<file path="src/rtl/mode_counter_pkg.sv">
// Shared mode encodings and decode helper for mode_counter.
// Reserved mode 2'b11 decodes to wrap.
package mode_counter_pkg;

  typedef enum logic [1:0] {
    MODE_WRAP     = 2'b00,
    MODE_ONESHOT  = 2'b01,
    MODE_PINGPONG = 2'b10
  } mode_e;

  function automatic mode_e decode_mode(input logic [1:0] m);
    case (m)
      2'b01:   return MODE_ONESHOT;
      2'b10:   return MODE_PINGPONG;
      default: return MODE_WRAP;
    endcase
  endfunction

endpackage

</file>
<file path="src/rtl/mode_counter_prescaler.sv">
// Divides cnt_en by PRESCALE; tick marks the enabled cycle that closes a group.
// Used by mode_counter only when MODE_COUNTER_PRESCALE_EN is defined.
module mode_counter_prescaler
  import mode_counter_pkg::*;
#(
  parameter int PRESCALE = 4
) (
  input  logic clock50,
  input  logic reset,
  input  logic clr,
  input  logic en,
  output logic tick
);

  localparam int PW = (PRESCALE > 1) ? $clog2(PRESCALE) : 1;
  localparam logic [PW-1:0] LAST = PW'(PRESCALE - 1);

  logic [PW-1:0] pcnt;

  assign tick = en && (pcnt == LAST);

  always_ff @(posedge clock50 or posedge reset) begin
    if (reset) begin
      pcnt <= '0;
    end else if (clr) begin
      pcnt <= '0;
    end else if (en) begin
      pcnt <= tick ? '0 : pcnt + 1'b1;
    end
  end

endmodule

</file>
<file path="src/rtl/mode_counter.sv">
// Up/down counter with runtime limit, load and wrap/one-shot/ping-pong modes.
// Optional cnt_en prescaler: define MODE_COUNTER_PRESCALE_EN.
module mode_counter
  import mode_counter_pkg::*;
#(
  parameter int WIDTH         = 5,
  parameter int DEFAULT_LIMIT = 25,
  parameter int PRESCALE      = 4
) (
  input  logic             clock50,
  input  logic             reset,
  input  logic             cnt_en,
  input  logic             load,
  input  logic [WIDTH-1:0] load_val,
  input  logic             dir_down,
  input  logic [1:0]       mode,
  input  logic [WIDTH-1:0] limit,
  output logic [WIDTH-1:0] count,
  output logic             tc,
  output logic             done,
  output logic             dir_out
);

  logic             step;
  logic [WIDTH-1:0] count_q, count_d;
  logic [WIDTH-1:0] limit_q, limit_d;
  logic             dir_q, dir_d;
  logic             done_q, done_d;
  logic             tc_q, tc_d;
  logic             going_down;
  logic             term;
  logic             live;
  mode_e            md;

`ifdef MODE_COUNTER_PRESCALE_EN
  mode_counter_prescaler #(
    .PRESCALE(PRESCALE)
  ) u_prescaler (
    .clock50(clock50),
    .reset  (reset),
    .clr    (load),
    .en     (cnt_en),
    .tick   (step)
  );
`else
  assign step = cnt_en & (PRESCALE > 0);
`endif

  assign md = decode_mode(mode);

  // Ping-pong owns its direction; other modes follow dir_down live.
  assign going_down = (md == MODE_PINGPONG) ? dir_q : dir_down;
  assign term = going_down ? (count_q == '0) : (count_q >= limit_q);
  assign live = !load && step && !(md == MODE_ONESHOT && done_q);

  always_ff @(posedge clock50 or posedge reset) begin
    if (reset) begin
      count_q <= '0;
      limit_q <= WIDTH'(DEFAULT_LIMIT);
      dir_q   <= 1'b0;
      done_q  <= 1'b0;
      tc_q    <= 1'b0;
    end else begin
      count_q <= count_d;
      limit_q <= limit_d;
      dir_q   <= dir_d;
      done_q  <= done_d;
      tc_q    <= tc_d;
    end
  end

  always_comb begin
    count_d = count_q;
    limit_d = limit_q;
    dir_d   = dir_q;
    done_d  = done_q;
    tc_d    = 1'b0;
    unique case (1'b1)
      load: begin
        count_d = load_val;
        limit_d = limit;
        done_d  = 1'b0;
        dir_d   = dir_down;
      end
      live: begin
        if (md != MODE_PINGPONG) dir_d = dir_down;
        if (!term) begin
          count_d = going_down ? count_q - 1'b1 : count_q + 1'b1;
        end else begin
          tc_d    = 1'b1;
          limit_d = limit;
          case (md)
            MODE_ONESHOT: done_d = 1'b1;
            MODE_PINGPONG: begin
              dir_d = !going_down;
              if (limit_q == '0) count_d = '0;
              else count_d = going_down ? WIDTH'(1) : count_q - 1'b1;
            end
            default: count_d = going_down ? limit_q : '0;
          endcase
        end
      end
      default: ;
    endcase
  end

  assign count   = count_q;
  assign tc      = tc_q;
  assign done    = done_q;
  assign dir_out = dir_q;

endmodule

</file>
<file path="config.mk">
export PLATFORM = ihp-sg13g2
export DESIGN_NAME = mode_counter
export DESIGN_NICKNAME = d
export VERILOG_FILES = /design/src/rtl/mode_counter_pkg.sv /design/src/rtl/mode_counter_prescaler.sv /design/src/rtl/mode_counter.sv
export SDC_FILE = /design/constraint.sdc
export NUM_CORES = 1
export LEC_CHECK = 0
export ABC_CLOCK_PERIOD_IN_PS = 2650
export BUFFER_PORTS_ARGS = -buffer_cell sg13g2_buf_4
export CORE_AREA = 18 18 85 88
export DETAILED_ROUTE_END_ITERATION = 10
export DIE_AREA = 0 0 103 106
export MAX_ROUTING_LAYER = Metal4
export PLACE_DENSITY_LB_ADDON = 0.2
export SYNTH_ARGS = -nofsm -noshare
export SYNTH_HDL_FRONTEND = slang
export SYNTH_HIERARCHICAL = 1
export SYNTH_SLANG_ARGS = --single-unit
</file>
<file path="constraint.sdc">
create_clock -name clock50 -period 2.65 [get_ports clock50]
set_input_delay 0.3975 -clock clock50 [delete_from_list [all_inputs] [get_ports clock50]]
set_output_delay 0.3975 -clock clock50 [all_outputs]
set_load 0.02 [all_outputs]
</file>
<file path="ihp-sg13g2_excerpts/config.mk">
# From ihp-sg13g2/config.mk (excerpt)
# The design's config.mk overrides what is set with ?=.
export DONT_USE_CELLS += \
sg13g2_lgcp_1 \
sg13g2_sighold \
sg13g2_slgcp_1 \
sg13g2_dfrbp_2
export IO_PLACER_V ?= Metal2
export IO_PLACER_H ?= Metal3
export MIN_ROUTING_LAYER    ?= Metal2
export MAX_ROUTING_LAYER    ?= Metal5
</file>
<file path="ihp-sg13g2_excerpts/tech.lef">
# From ihp-sg13g2/lef/sg13g2_tech.lef (excerpt)
LAYER Metal1
  TYPE ROUTING ;
  DIRECTION HORIZONTAL ;
  PITCH 0.42 ;
  WIDTH 0.16 ;
END Metal1
LAYER Metal2
  TYPE ROUTING ;
  DIRECTION VERTICAL ;
  PITCH 0.48 ;
  WIDTH 0.20 ;
END Metal2
LAYER Metal3
  TYPE ROUTING ;
  DIRECTION HORIZONTAL ;
  PITCH 0.42 ;
  WIDTH 0.20 ;
END Metal3
LAYER Metal4
  TYPE ROUTING ;
  DIRECTION VERTICAL ;
  PITCH 0.48 ;
  WIDTH 0.20 ;
END Metal4
LAYER Metal5
  TYPE ROUTING ;
  DIRECTION HORIZONTAL ;
  PITCH 0.42 ;
  WIDTH 0.20 ;
END Metal5
# From ihp-sg13g2/lef/sg13g2_stdcell.lef (excerpt)
SITE CoreSite
  CLASS CORE ;
  SIZE 0.48 BY 3.78 ;
END CoreSite
</file>
<file path="ihp-sg13g2_excerpts/setRC.tcl">
# From ihp-sg13g2/setRC.tcl (excerpt)
# Resistance in kohm and capacitance in pF, per um of wire. Final timing uses extracted values instead.
set_layer_rc -layer Metal2 -resistance 2.53519E-03 -capacitance 1.69121E-04
set_layer_rc -layer Metal3 -resistance 1.54329E-03 -capacitance 1.82832E-04
set_layer_rc -layer Metal4 -resistance 6.31424E-04 -capacitance 1.66454E-04
set_layer_rc -layer Metal5 -resistance 6.84051E-04 -capacitance 8.57431E-05
set_wire_rc -signal -resistance 2.07259E-03 -capacitance 1.73072E-04
set_wire_rc -clock -resistance 2.48603E-03 -capacitance 1.44812E-04
</file>
<file path="ihp-sg13g2_excerpts/cells.lib">
/* Parts of the Liberty data used for synthesis and timing (excerpt, values as in the source).
   Cells: for some kinds of gate, the type with the most total area after synthesis of run 1. Some
   cells of the worst setup path after synthesis of run 1 are included. Some of that path's arcs
   have their delay table, in full. Of an arc's conditions, only those that set its delay on the
   path are kept. Further tables are examples, with their first few index points only. Everything
   else is left out. */
/* ihp-sg13g2/lib/sg13g2_stdcell_typ_1p20V_25C.lib */
library (sg13g2_stdcell_typ_1p20V_25C) {
  delay_model : table_lookup;
  capacitive_load_unit (1,pf);
  leakage_power_unit : "1pW";
  time_unit : "1ns";
  voltage_unit : "1V";
  nom_temperature : 25;
  nom_voltage : 1.2;
  operating_conditions (sg13g2_stdcell_typ_1p20V_25C) {
    process : 1;
    temperature : 25;
    voltage : 1.2;
  }
  power_lut_template (POWER_7x7ds1) {
    variable_1 : input_transition_time;
    variable_2 : total_output_net_capacitance;
  }
  lu_table_template (TIMING_DELAY_7x7ds1) {
    variable_1 : input_net_transition;
    variable_2 : total_output_net_capacitance;
  }
  power_lut_template (passive_POWER_7x1ds1) {
    variable_1 : input_transition_time;
  }
  cell (sg13g2_and2_1) {
    area : 9.072;
    pin (X) {
      direction : "output";
      function : "(A*B)";
      timing () {
        related_pin : "A";
        timing_sense : positive_unate;
        timing_type : combinational;
        cell_fall (TIMING_DELAY_7x7ds1) {
          index_1 ("0.0186, 0.0966, 0.174, 0.3294, 0.6408, 1.263, 2.5074");
          index_2 ("0.001, 0.0234, 0.039, 0.0648, 0.108, 0.18, 0.3");
          values ( \
            "0.0563805, 0.112298, 0.147222, 0.204624, 0.300712, 0.460432, 0.726591", \
            "0.0899375, 0.147249, 0.182314, 0.239771, 0.335786, 0.49548, 0.761665", \
            "0.110853, 0.169767, 0.205039, 0.262522, 0.358589, 0.518246, 0.784509", \
            "0.140165, 0.202738, 0.237988, 0.295713, 0.391837, 0.551474, 0.817923", \
            "0.17905, 0.249424, 0.284744, 0.342241, 0.438109, 0.597907, 0.863936", \
            "0.227488, 0.309959, 0.347951, 0.405457, 0.50094, 0.660734, 0.925887", \
            "0.285461, 0.388652, 0.430163, 0.490395, 0.588358, 0.747735, 1.01289" \
          );
        }
      }
    }
    pin (A) {
      direction : "input";
      capacitance : 0.00254256;
    }
    pin (B) {
      direction : "input";
      capacitance : 0.00253612;
    }
  }
  cell (sg13g2_dfrbpq_1) {
    area : 48.9888;
    cell_leakage_power : 510.516;
    pin (Q) {
      direction : "output";
      function : "IQ";
    }
    pin (CLK) {
      direction : "input";
      capacitance : 0.00276968;
      internal_power () {
        rise_power (passive_POWER_7x1ds1) {
          index_1 ("0.0186, 0.0966");
          values ( \
            "0.0110468, 0.0106605" \
          );
        }
      }
    }
    pin (D) {
      direction : "input";
      capacitance : 0.00141962;
    }
    pin (RESET_B) {
      direction : "input";
      capacitance : 0.00508666;
    }
    ff (IQ,IQN) {
      clear : "RESET_B'";
      clocked_on : "CLK";
      next_state : "D";
    }
  }
  cell (sg13g2_mux2_1) {
    area : 18.144;
    pin (X) {
      direction : "output";
      function : "(!S*A0)+(S*A1)";
      timing () {
        related_pin : "S";
        timing_sense : negative_unate;
        timing_type : combinational;
        when : "(A0 * !A1)";
        cell_rise (TIMING_DELAY_7x7ds1) {
          index_1 ("0.0186, 0.0966, 0.174, 0.3294, 0.6408, 1.263, 2.5074");
          index_2 ("0.001, 0.0234, 0.039, 0.0648, 0.108, 0.18, 0.3");
          values ( \
            "0.115562, 0.184804, 0.228487, 0.300162, 0.420002, 0.619189, 0.950864", \
            "0.148863, 0.218209, 0.261906, 0.333675, 0.453421, 0.652689, 0.984593", \
            "0.169573, 0.238893, 0.282511, 0.354227, 0.473924, 0.673092, 1.00505", \
            "0.198968, 0.268352, 0.312032, 0.383808, 0.503451, 0.702602, 1.03451", \
            "0.239616, 0.309238, 0.352924, 0.424786, 0.544443, 0.743686, 1.07545", \
            "0.291374, 0.361519, 0.405289, 0.477068, 0.596893, 0.796155, 1.12786", \
            "0.354329, 0.426147, 0.46997, 0.541779, 0.661602, 0.861093, 1.19323" \
          );
        }
      }
    }
    pin (A0) {
      direction : "input";
      capacitance : 0.00278055;
    }
    pin (A1) {
      direction : "input";
      capacitance : 0.00288461;
    }
    pin (S) {
      direction : "input";
      capacitance : 0.00505031;
    }
  }
  cell (sg13g2_nand2_1) {
    area : 7.2576;
    cell_leakage_power : 81.2456;
    pin (Y) {
      direction : "output";
      function : "!(A*B)";
    }
    pin (A) {
      direction : "input";
      capacitance : 0.00288593;
    }
    pin (B) {
      direction : "input";
      capacitance : 0.00297812;
    }
  }
  cell (sg13g2_nor2b_2) {
    area : 12.7008;
    pin (Y) {
      direction : "output";
      function : "!(A+!B_N)";
      timing () {
        related_pin : "B_N";
        timing_sense : positive_unate;
        timing_type : combinational;
        cell_rise (TIMING_DELAY_7x7ds1) {
          index_1 ("0.0186, 0.0966, 0.174, 0.3294, 0.6408, 1.263, 2.5074");
          index_2 ("0.001, 0.0468, 0.078, 0.1296, 0.216, 0.36, 0.6");
          values ( \
            "0.0785573, 0.213982, 0.30378, 0.452294, 0.700361, 1.11411, 1.80351", \
            "0.116584, 0.252127, 0.34221, 0.490906, 0.739416, 1.15316, 1.84362", \
            "0.14183, 0.278166, 0.368214, 0.51686, 0.765546, 1.17908, 1.86885", \
            "0.178896, 0.316831, 0.406917, 0.555457, 0.803968, 1.21797, 1.90772", \
            "0.230183, 0.372619, 0.462722, 0.611102, 0.859727, 1.27363, 1.96328", \
            "0.299348, 0.451771, 0.541562, 0.690273, 0.938432, 1.35275, 2.04218", \
            "0.39223, 0.563752, 0.653312, 0.801278, 1.05065, 1.46385, 2.15312" \
          );
        }
      }
    }
    pin (A) {
      direction : "input";
      capacitance : 0.00567165;
    }
    pin (B_N) {
      direction : "input";
      capacitance : 0.00268047;
    }
  }
  cell (sg13g2_o21ai_1) {
    area : 9.072;
    cell_leakage_power : 126.64;
    pin (Y) {
      direction : "output";
      function : "!((A1+A2)*B1)";
      internal_power () {
        related_pin : "B1";
        rise_power (POWER_7x7ds1) {
          index_1 ("0.0186, 0.0966, 0.174");
          index_2 ("0.001, 0.0234");
          values ( \
            "0.00172614, 0.00224959", \
            "0.00156982, 0.00200902", \
            "0.00172095, 0.00186158" \
          );
        }
      }
    }
    pin (A1) {
      direction : "input";
      capacitance : 0.00337155;
    }
    pin (A2) {
      direction : "input";
      capacitance : 0.0033406;
    }
    pin (B1) {
      direction : "input";
      capacitance : 0.00320963;
    }
  }
}
</file>
# The excerpt's cells in the synthesized netlist of run 1
[synth_cells_by_type]
columns = ["cell", "count", "area_um2"]
rows = [
  ["dfrbpq_1", 13, 636.9],
  ["o21ai_1", 13, 117.9],
  ["nand2_1", 14, 101.6],
  ["mux2_1", 2, 36.3],
  ["and2_1", 2, 18.1],
  ["nor2b_2", 1, 12.7],
  ["types not in the excerpt (27)", 95, 1010.4],
  ["all cells", 140, 1933.9],
]

# Slew, load and delay along the worst setup path after synthesis of run 1
# OpenSTA, ideal clock, no wires.
[synth_launch]
path_type = "input -> register"
input_arrival_ns = 0.3975
[synth_arcs]
columns = ["cell", "pins", "edges", "in_slew_ns", "load_cap_pF", "arc_delay_ns", "out_arrival_ns"]
rows = [
  ["nor2b_2", "B_N -> Y", "rise -> rise", 0.0000, 0.0132, 0.1056, 0.5031],
  ["mux2_2", "S -> X", "rise -> fall", 0.0724, 0.0166, 0.2098, 0.7129],
  ["buf_8", "A -> X", "fall -> fall", 0.0579, 0.0308, 0.0924, 0.8052],
  ["and2_1", "A -> X", "fall -> fall", 0.0283, 0.0058, 0.0726, 0.8779],
  ["nor3_2", "A -> Y", "fall -> rise", 0.0301, 0.0249, 0.1803, 1.0582],
  ["a21oi_2", "A2 -> Y", "rise -> fall", 0.1904, 0.0306, 0.1692, 1.2275],
  ["mux2_1", "S -> X", "fall -> rise", 0.1223, 0.0014, 0.1570, 1.3845],
]
[synth_capture]
arrival_ns = 1.3845
t_required_ns = 2.5327
slack_ns = 1.1482

==> impl_metrics.py, run 1 <==
metrics = {
    "synth": {
        "ys_warn_count": 3,
        "synth-main-ff-cell": "dfrbpq_1",
        "synth.net_count": 157,
        "seq_area_frac_synth": 0.3293,
        "yosys-top-cells-area": "dfrbpq_1 (33%), o21ai_1 (6.1%), nand2_1 (5.3%), a21oi_1 (5.2%), a21o_1 (3.9%)",
        "yosysTopAreaCellShare": 0.3293,
        "avgSynthCellArea_um2": 13.82,
        "synth_area_um2": 1934,
        "synth.distinct_cells": 33,
        "yosys.area.top_type": "dfrbpq_1",
        "ys_ff_latch": 13,
        "postSynthCellCount": 140,
    },
    "power": {
        "p_leak_nw": 154.1,
        "comb_power_share": 0.320,
        "internal-power_mw": 0.3994,
        "power_density_nw_per_um2": 250.0,
        "p_sw_mw": 0.1661,
        "seq_power_share": 0.562,
        "p_sw_frac": 0.2936,
        "clockPowerShare": 0.119,
        "ir_drop_mv": 2.680,
    },
    "final_layout": {
        "layout.cells.non_filler": 169,
        "antenna_cells": 0,
        "area_growth_pct": 16.98,
        "final_common_cell": "buf_4",
        "fillers": 273,
        "finalNetCount": 187,
        "mostFrequentLayoutCells": "buf_4 (24), nand2_1 (14), o21ai_1 (13), dfrbpq_1 (13), a21oi_1 (11)",
        "final_layout_size_suffix_gt1_frac": 0.2130,
    },
    "drt": {
        "routedWlPerCell_um": 24.90,
        "routedLengthmetal2_mm": 2.303,
        "wl_mm": 4.208,
        "vias": 1111,
        "drc_errors": 0,
        "ant_nets": 0,
        "vias_per_cell": 6.574,
        "route.metal3.wl_mm": 1.744,
        "firstDrtPassIters": 4,
        "drt-initial-drc-count": 45,
        "metal4WireLength_um": 160,
    },
    "clock_network": {
        "cts-root-buf": "buf_2",
        "worstSkewPairLatency_ns": 0.18,
        "clk_pin_slew_ns": 0.08,
        "htree_levels": 1,
        "cts_setup_buffers": 0,
        "cts_tree": "built",
        "clock_sinks": 13,
        "clockBufferDepth": 2,
        "numCtsBuffers": 3,
        "ctsHoldBuffers": 0,
        "cts_resized": 0,
    },
    "sta": {
        "slew_headroom": 0.8808,
        "rsz0062_at_grt": "no",
        "fmax_ghz": 0.5551,
        "setup_viol_count_final": 0,
        "finalHoldViolCount": 0,
        "skew_ns": 0.0006242,
        "period_needed_ns": 1.802,
        "setup_slack_ns": 0.8484,
        "tns_ns": 0,
        "drv_fanout": 0,
        "worst_pin_slew_ns": 0.2988,
        "slew_violations": 0,
        "fin_crit_sh": 0.6799,
    },
    "job": {
        "drv_cap": 0,
    },
    "global_route": {
        "grt_pass1_wl_mm": 6.883,
        "grt_max_degree": 9,
        "grt_pass1_vias": 1116,
        "antenna_found_initial": 0,
        "grt_overflow_total": 0,
        "grt.total_usage": 0.07966,
    },
    "min_path": {
        "min_path_type": "reg -> reg",
    },
    "die": {
        "die_w_um": 103,
        "core_area_um2": 4540,
        "dieArea_um2": 10920,
        "tapCellCount": 0,
        "rows": 18,
        "die_h_um": 106,
        "io_pins": 25,
        "initial_utilization": 0.4261,
    },
    "place": {
        "place_ws_ns": 0.7487,
        "placed_cells": 165,
        "io_buffers": 24,
        "hpwl_mm": 3.296,
        "routabilityCongestion": 0.5866,
    },
    "worst_setup_path": {
        "worstPathArrival_ns": 1.87,
        "worst-path-max-fanout": 7,
        "crit_path_start_kind": "flop",
        "required_ns": 2.72,
        "crit_type": "reg -> reg",
        "end_kind": "flop",
    },
    "status": {
        "outcome": "complete, no violations",
    },
}
## flip-flops by register name, indices dropped and copies added (netlist names)
| signal | flops |
|---|---|
| done | 1 |
| limit_q | 5 |
| dir_out | 1 |
| count | 5 |
| tc | 1 |
## cell usage after synthesis (3+ instances only)
library cell	instances
a21o_1	6
a21oi_1	11
a221oi_1	5
a22oi_1	7
buf_8	3
dfrbpq_1	13
inv_1	8
nand2_1	14
nand2b_1	7
nand3_1	7
nand4_1	4
nor2_1	10
o21ai_1	13
or2_1	3
xnor2_1	4
## metal layers
metal	vias to the layer above	GRT usage	share of wire
Metal1	569	-	-
Metal2	515	0.1549	0.55
Metal3	27	0.07946	0.41
Metal4	0	0.004666	0.038
Metal5	-	-	0
## kinds of logic (layout without fill, tap and decap cells)
kind of cell	count (synthesis)	after routing	share of synthesized area
flops	13	13	0.3293
simple gates	60	60	0.2805
mux	3	3	0.02908
xor+xnor	4	4	0.03002
compound gates	45	45	0.2513
buf+inv	15	44	0.07975
## critical path, stage by stage, from the launching register on
cell and delay [ns]:
dfrbpq_1 0.24, buf_1 0.18, nand2b_1 0.10, a221oi_1 0.22, o21ai_1 0.16, a221oi_1 0.31
buf_1 0.23, a22oi_1 0.10, a21oi_1 0.09, a21o_1 0.08
## power by group through the flow
stage / sequential [mW] / combinational (mW) / clock (mW)
CTS: 0.318 / 0.179 / 0.0685
detailed placement: 0.323 / 0.178 / 0
floorplan: 0.324 / 0.125 / 0
finish: 0.318 / 0.181 / 0.0672
global placement: 0.322 / 0.177 / 0
global route: 0.321 / 0.198 / 0.0738
## per-stage QoR
stage / total power, mW / cell area (µm²) / hold slack, ns / util
floorplan: 0.4486 / 1934 / 0.3000 / -
global placement: 0.4992 / 2230 / 0.3173 / 0.4912
detailed placement: 0.5011 / 2230 / 0.3113 / 0.4912
CTS: 0.5656 / 2263 / 0.3340 / 0.4984
global route: 0.5931 / 2263 / 0.3403 / 0.4984
finish: 0.5656 / 2263 / 0.3356 / 0.4984
## final cells by class
| type | count | area (µm²) | area share |
|---|---|---|---|
| multi-input combinational | 112 | 1143 | 0.5052 |
| sequential | 13 | 636.9 | 0.2815 |
| timing repair buffer | 32 | 406.4 | 0.1796 |
| inverter | 8 | 43.55 | 0.01925 |
| clock buffer | 3 | 27.22 | 0.01203 |
| clock inverter | 1 | 5.443 | 0.002406 |
## final timing paths
check,startpoint,endpoint,slack (ns),cells after the start
worst max-delay path,count[1],count[3],0.85,9
worst min-delay path,done,done,0.34,2
worst max register to register,count[1],count[3],0.85,9
worst min register to register,done,done,0.34,2
max in group asynchronous,reset,count[4],1.82,3
min in group asynchronous,reset,tc,0.53,2
(Power assumes the default switching activity.)
==> run 2: changes to the inputs <==
ABC_CLOCK_PERIOD_IN_PS = 1800   (was 2650)
clock period = 1.8 ns   (was 2.65 ns; I/O delays follow)
==> run 2 against run 1 <==
Compared with the run above: clock-buffer cell count did not move; via count grew 1.6%; hold slack got worse by 0.11 ns; combinational power increased by 48%; final area grew 1.3%; routed wire length is 1.3% lower; clock power up 46%; largest cell class unchanged.
==> impl_metrics.py, run 2 (synthesis results as in run 1) <==
metrics = {
    "sta": {
        "fmax_ghz": 0.6615,
        "period_needed_ns": 1.512,
        "slew_violations": 0,
        "setup_viol_count_final": 0,
        "slew_headroom": 0.8974,
        "fin_crit_sh": 0.8399,
        "finalHoldViolCount": 0,
        "tns_ns": 0,
        "worst_pin_slew_ns": 0.2574,
        "skew_ns": 0.004666,
        "drv_fanout": 0,
        "setup_slack_ns": 0.2883,
        "rsz0062_at_grt": "no",
    },
    "drt": {
        "drc_errors": 0,
        "drt-initial-drc-count": 70,
        "routedLengthmetal2_mm": 2.024,
        "routedWlPerCell_um": 24.01,
        "route.metal3.wl_mm": 1.805,
        "metal4WireLength_um": 323,
        "ant_nets": 0,
        "wl_mm": 4.154,
        "vias_per_cell": 6.526,
        "vias": 1129,
        "firstDrtPassIters": 4,
    },
    "worst_setup_path": {
        "worst-path-max-fanout": 6,
        "r2r_cells": 8,
        "worstPathArrival_ns": 1.57,
        "cp-startpoint": "count[2]",
        "r2r_start": "count[2]",
        "end_kind": "flop",
        "r2r_end": "count[2]",
        "slowest_stage": "dfrbpq_1",
        "critical_path_buf_inv_count": 2,
        "critPathTopFamily": "compound AO/OA/AOI/OAI gates",
        "path_cells": "inv_1, a221oi_1, o21ai_1, a221oi_1, buf_1, a21oi_2, o21ai_1, a21o_1",
        "crit_path_start_kind": "flop",
        "required_ns": 1.86,
        "reg2reg_slack_ns": 0.29,
        "max_stage_delay_ns": 0.24,
        "crit_type": "reg -> reg",
    },
    "min_path": {
        "min_to": "done",
        "hold_path.startpoint": "load",
        "hold_depth": 2,
        "min_path_type": "in -> reg",
    },
    "clock_network": {
        "cts_resized": 0,
        "cts_setup_buffers": 0,
        "clockBufferDepth": 2,
        "ctsHoldBuffers": 0,
        "cts-root-buf": "buf_2",
        "clock_sinks": 13,
        "cts_tree": "built",
        "worstSkewPairLatency_ns": 0.18,
        "clk_pin_slew_ns": 0.08,
        "htree_levels": 1,
        "numCtsBuffers": 3,
    },
    "global_route": {
        "grt_max_degree": 9,
        "grt_pass1_wl_mm": 6.811,
        "grt.total_usage": 0.07966,
        "grt_overflow_total": 0,
        "antenna_found_initial": 0,
        "grt_pass1_vias": 1125,
    },
    "place": {
        "place_ws_ns": 0.1543,
        "io_buffers": 24,
        "routabilityCongestion": 0.5922,
        "hpwl_mm": 3.410,
    },
    "final_layout": {
        "fillers": 271,
        "mostFrequentLayoutCells": "buf_4 (24), nand2_1 (14), o21ai_1 (13), dfrbpq_1 (13), buf_1 (12)",
        "finalNetCount": 191,
        "final_common_cell": "buf_4",
        "area_growth_pct": 18.48,
        "antenna_cells": 0,
        "final_layout_size_suffix_gt1_frac": 0.2081,
    },
    "die": {
        "die_w_um": 103,
        "die_h_um": 106,
        "tapCellCount": 0,
        "core_area_um2": 4540,
        "initial_utilization": 0.4261,
        "rows": 18,
        "io_pins": 25,
        "dieArea_um2": 10920,
    },
    "power": {
        "ir_drop_mv": 1.614,
        "power_density_nw_per_um2": 363.6,
        "p_leak_nw": 152.9,
    },
    "job": {
        "drv_cap": 0,
    },
    "status": {
        "outcome": "complete, no violations",
    },
}
## run 2: changes by cell type in the layout (fill, tap and decap cells not counted)
| cell | delta |
|---|---|
| buf_1 | +4 |
## run 2: area by class of cell
| cell class | count | area (µm²) | area share |
|---|---|---|---|
| inverter | 8 | 43.55 | 0.01900 |
| clock buffer | 3 | 27.22 | 0.01188 |
| timing repair buffer | 36 | 435.5 | 0.1900 |
| multi-input combinational | 112 | 1143 | 0.4988 |
| clock inverter | 1 | 5.443 | 0.002375 |
| sequential | 13 | 636.9 | 0.2779 |
## run 2: worst max path at each step
stage	end	slack, ns	cells after the start
CTS	count[2]	0.28	8
floorplan	limit_q[1]	0.43	7
detailed placement	count[3]	0.15	10
global route	count[2]	0.09	8
global placement	count[3]	0.17	10
finish	count[2]	0.29	8
## run 2: where the power goes
group / total [mW] / switching (mW) / internal (mW)
sequential: 0.467 / 0.0361 / 0.431
clock: 0.0984 / 0.0629 / 0.0354
combinational: 0.267 / 0.144 / 0.124
total: 0.833 / 0.243 / 0.590
## run 2: metrics by stage
stage | utilization | total power, mW | cells | hold slack [ns] | instance area [µm²]
2_1_floorplan | - | 0.6605 | 140 | 0.3000 | 1934
3_3_place_gp | 0.4976 | 0.7418 | 169 | 0.2902 | 2259
3_5_place_dp | 0.4976 | 0.7404 | 169 | 0.2901 | 2259
4_1_cts | 0.5048 | 0.8375 | 173 | 0.2102 | 2292
5_1_grt | 0.5048 | 0.8802 | 173 | 0.2016 | 2292
6_report | 0.5048 | 0.8332 | 173 | 0.2218 | 2292
## run 2: layer usage
metal   vias to the layer above  track usage  part of all wire
Metal1                      576            -                 -
Metal3                       54      0.08078              0.43
Metal4                        0            0             0.078
Metal2                      499       0.1577              0.49
Metal5                        -            -                 0
==> run 3: changes to the inputs <==
ABC_CLOCK_PERIOD_IN_PS = 1600   (was 1800)
clock period = 1.6 ns   (was 1.8 ns; I/O delays follow)
==> run 3 against run 2 <==
Compared with the run above: setup slack lost 0.18 ns; maximum frequency grew 1.5%; final area increased by 2.7%; largest power group unchanged; highest routed layer unchanged.
==> impl_metrics.py, run 3 (synthesis results as in run 1) <==
metrics = {
    "die": {
        "rows": 18,
        "die_w_um": 103,
        "tapCellCount": 0,
        "dieArea_um2": 10920,
        "io_pins": 25,
        "core_area_um2": 4540,
        "initial_utilization": 0.4261,
        "die_h_um": 106,
    },
    "final_layout": {
        "final_layout_size_suffix_gt1_frac": 0.2099,
        "layout.cells.non_filler": 181,
        "area_growth_pct": 21.67,
        "antenna_cells": 0,
        "final_area_um2": 2353,
        "finish.utilization": 0.5184,
        "mostFrequentLayoutCells": "buf_4 (24), buf_1 (18), nand2_1 (14)",
        "final_common_cell": "buf_4",
        "finalNetCount": 199,
    },
    "global_route": {
        "grt_pass1_vias": 1199,
        "grt_overflow_total": 0,
        "grt_max_degree": 9,
        "antenna_found_initial": 0,
        "grt_pass1_wl_mm": 7.538,
        "grt.total_usage": 0.08717,
    },
    "drt": {
        "drc_errors": 0,
        "firstDrtPassIters": 4,
        "drt-initial-drc-count": 100,
        "vias": 1189,
        "wl_mm": 4.427,
        "vias_per_cell": 6.569,
        "ant_nets": 0,
        "routedWlPerCell_um": 24.46,
    },
    "power": {
        "p_leak_nw": 145.3,
        "ir_drop_mv": 2.958,
        "power_density_nw_per_um2": 404.4,
    },
    "clock_network": {
        "htree_levels": 1,
        "cts_resized": 0,
        "worstSkewPairLatency_ns": 0.18,
        "cts-root-buf": "buf_2",
        "clk_pin_slew_ns": 0.08,
        "clock_sinks": 13,
        "clockBufferDepth": 2,
        "cts_setup_buffers": 0,
        "cts_tree": "built",
        "numCtsBuffers": 3,
        "ctsHoldBuffers": 0,
    },
    "sta": {
        "worst_pin_slew_ns": 0.2497,
        "slew_violations": 0,
        "fin_crit_sh": 0.9313,
        "finalHoldViolCount": 0,
        "setup_viol_count_final": 0,
        "skew_ns": 0.004496,
        "slew_headroom": 0.9004,
        "drv_fanout": 0,
        "period_needed_ns": 1.490,
        "fmax_ghz": 0.6711,
        "setup_slack_ns": 0.1100,
    },
    "worst_setup_path": {
        "reg2reg_slack_ns": 0.11,
        "crit_path_start_kind": "flop",
        "crit_type": "reg -> reg",
        "required_ns": 1.66,
        "r2r_start": "limit_q[1]",
        "r2r_cells": 8,
        "worst-path-max-fanout": 7,
        "r2r_end": "count[4]",
        "cp-startpoint": "limit_q[1]",
        "end_kind": "flop",
        "worstPathArrival_ns": 1.55,
    },
    "place": {
        "hpwl_mm": 3.546,
        "io_buffers": 24,
        "place_ws_ns": 0.04774,
        "placed_area_um2": 2292,
        "placed_cells": 173,
        "routabilityCongestion": 0.5909,
    },
    "status": {
        "outcome": "complete, no violations",
    },
    "min_path": {
        "hold_path.startpoint": "limit[3]",
        "hold_depth": 2,
        "min_to": "limit_q[3]",
        "min_path_type": "in -> reg",
    },
    "job": {
        "drv_cap": 0,
    },
}
==> run 3: cell types whose count changed in the layout (fill, tap and decap cells not counted), sizes merged <==
cell	delta
buf	+8
==> run 3: per-stage QoR <==
step | hold slack, ns | setup TNS [ns] | total power, mW
final | 0.1895 | 0 | 0.9517
after global routing | 0.1791 | -0.01566 | 1.003
after CTS | 0.1886 | 0 | 0.9485
after detailed placement | 0.2927 | 0 | 0.8413
after global placement | 0.2960 | 0 | 0.8365
after floorplan | 0.2959 | 0 | 0.7430
==> run 3: area by class of cell <==
type / instances / area [µm²]
Timing Repair Buffer: 44 / 497.1
Clock inverter: 1 / 5.443
Sequential cell: 13 / 636.9
Multi-Input combinational cell: 112 / 1143
Inverter: 8 / 43.55
Fill cell: 285 / 2186
Clock buffer: 3 / 27.22
==> run 3: per-layer routing <==
layer,vias to the layer above,GRT usage,wire [µm]
Metal1,593,-,-
Metal2,547,0.1731,2305
Metal3,49,0.08737,1896
Metal4,0,0.0009333,225
Metal5,-,-,0
==> run 3: power by group <==
part           switching, mW  internal, mW  total (mW)
clock network         0.0734        0.0398       0.113
logic                  0.169         0.146       0.315
registers             0.0389         0.485       0.524
total                  0.281         0.671       0.952
==> run 3: how the worst max path moves through the flow <==
stage / to / slack (ns) / depth (start not counted)
after CTS: count[2] / 0.1 / 8
final: count[4] / 0.11 / 8
after global routing: count[2] / -0.008 / 8
after detailed placement: count[2] / 0.05 / 9
after floorplan: count[3] / 0.25 / 9
after global placement: count[2] / 0.11 / 9
==> run 3: worst max-delay path, stage by stage, from the launching register on <==
cell	delay, ns
dfrbpq_1	0.24
nand2b_2	0.12
a221oi_1	0.21
o21ai_1	0.14
a221oi_1	0.24
buf_2	0.17
buf_1	0.09
a221oi_1	0.07
o21ai_1	0.09
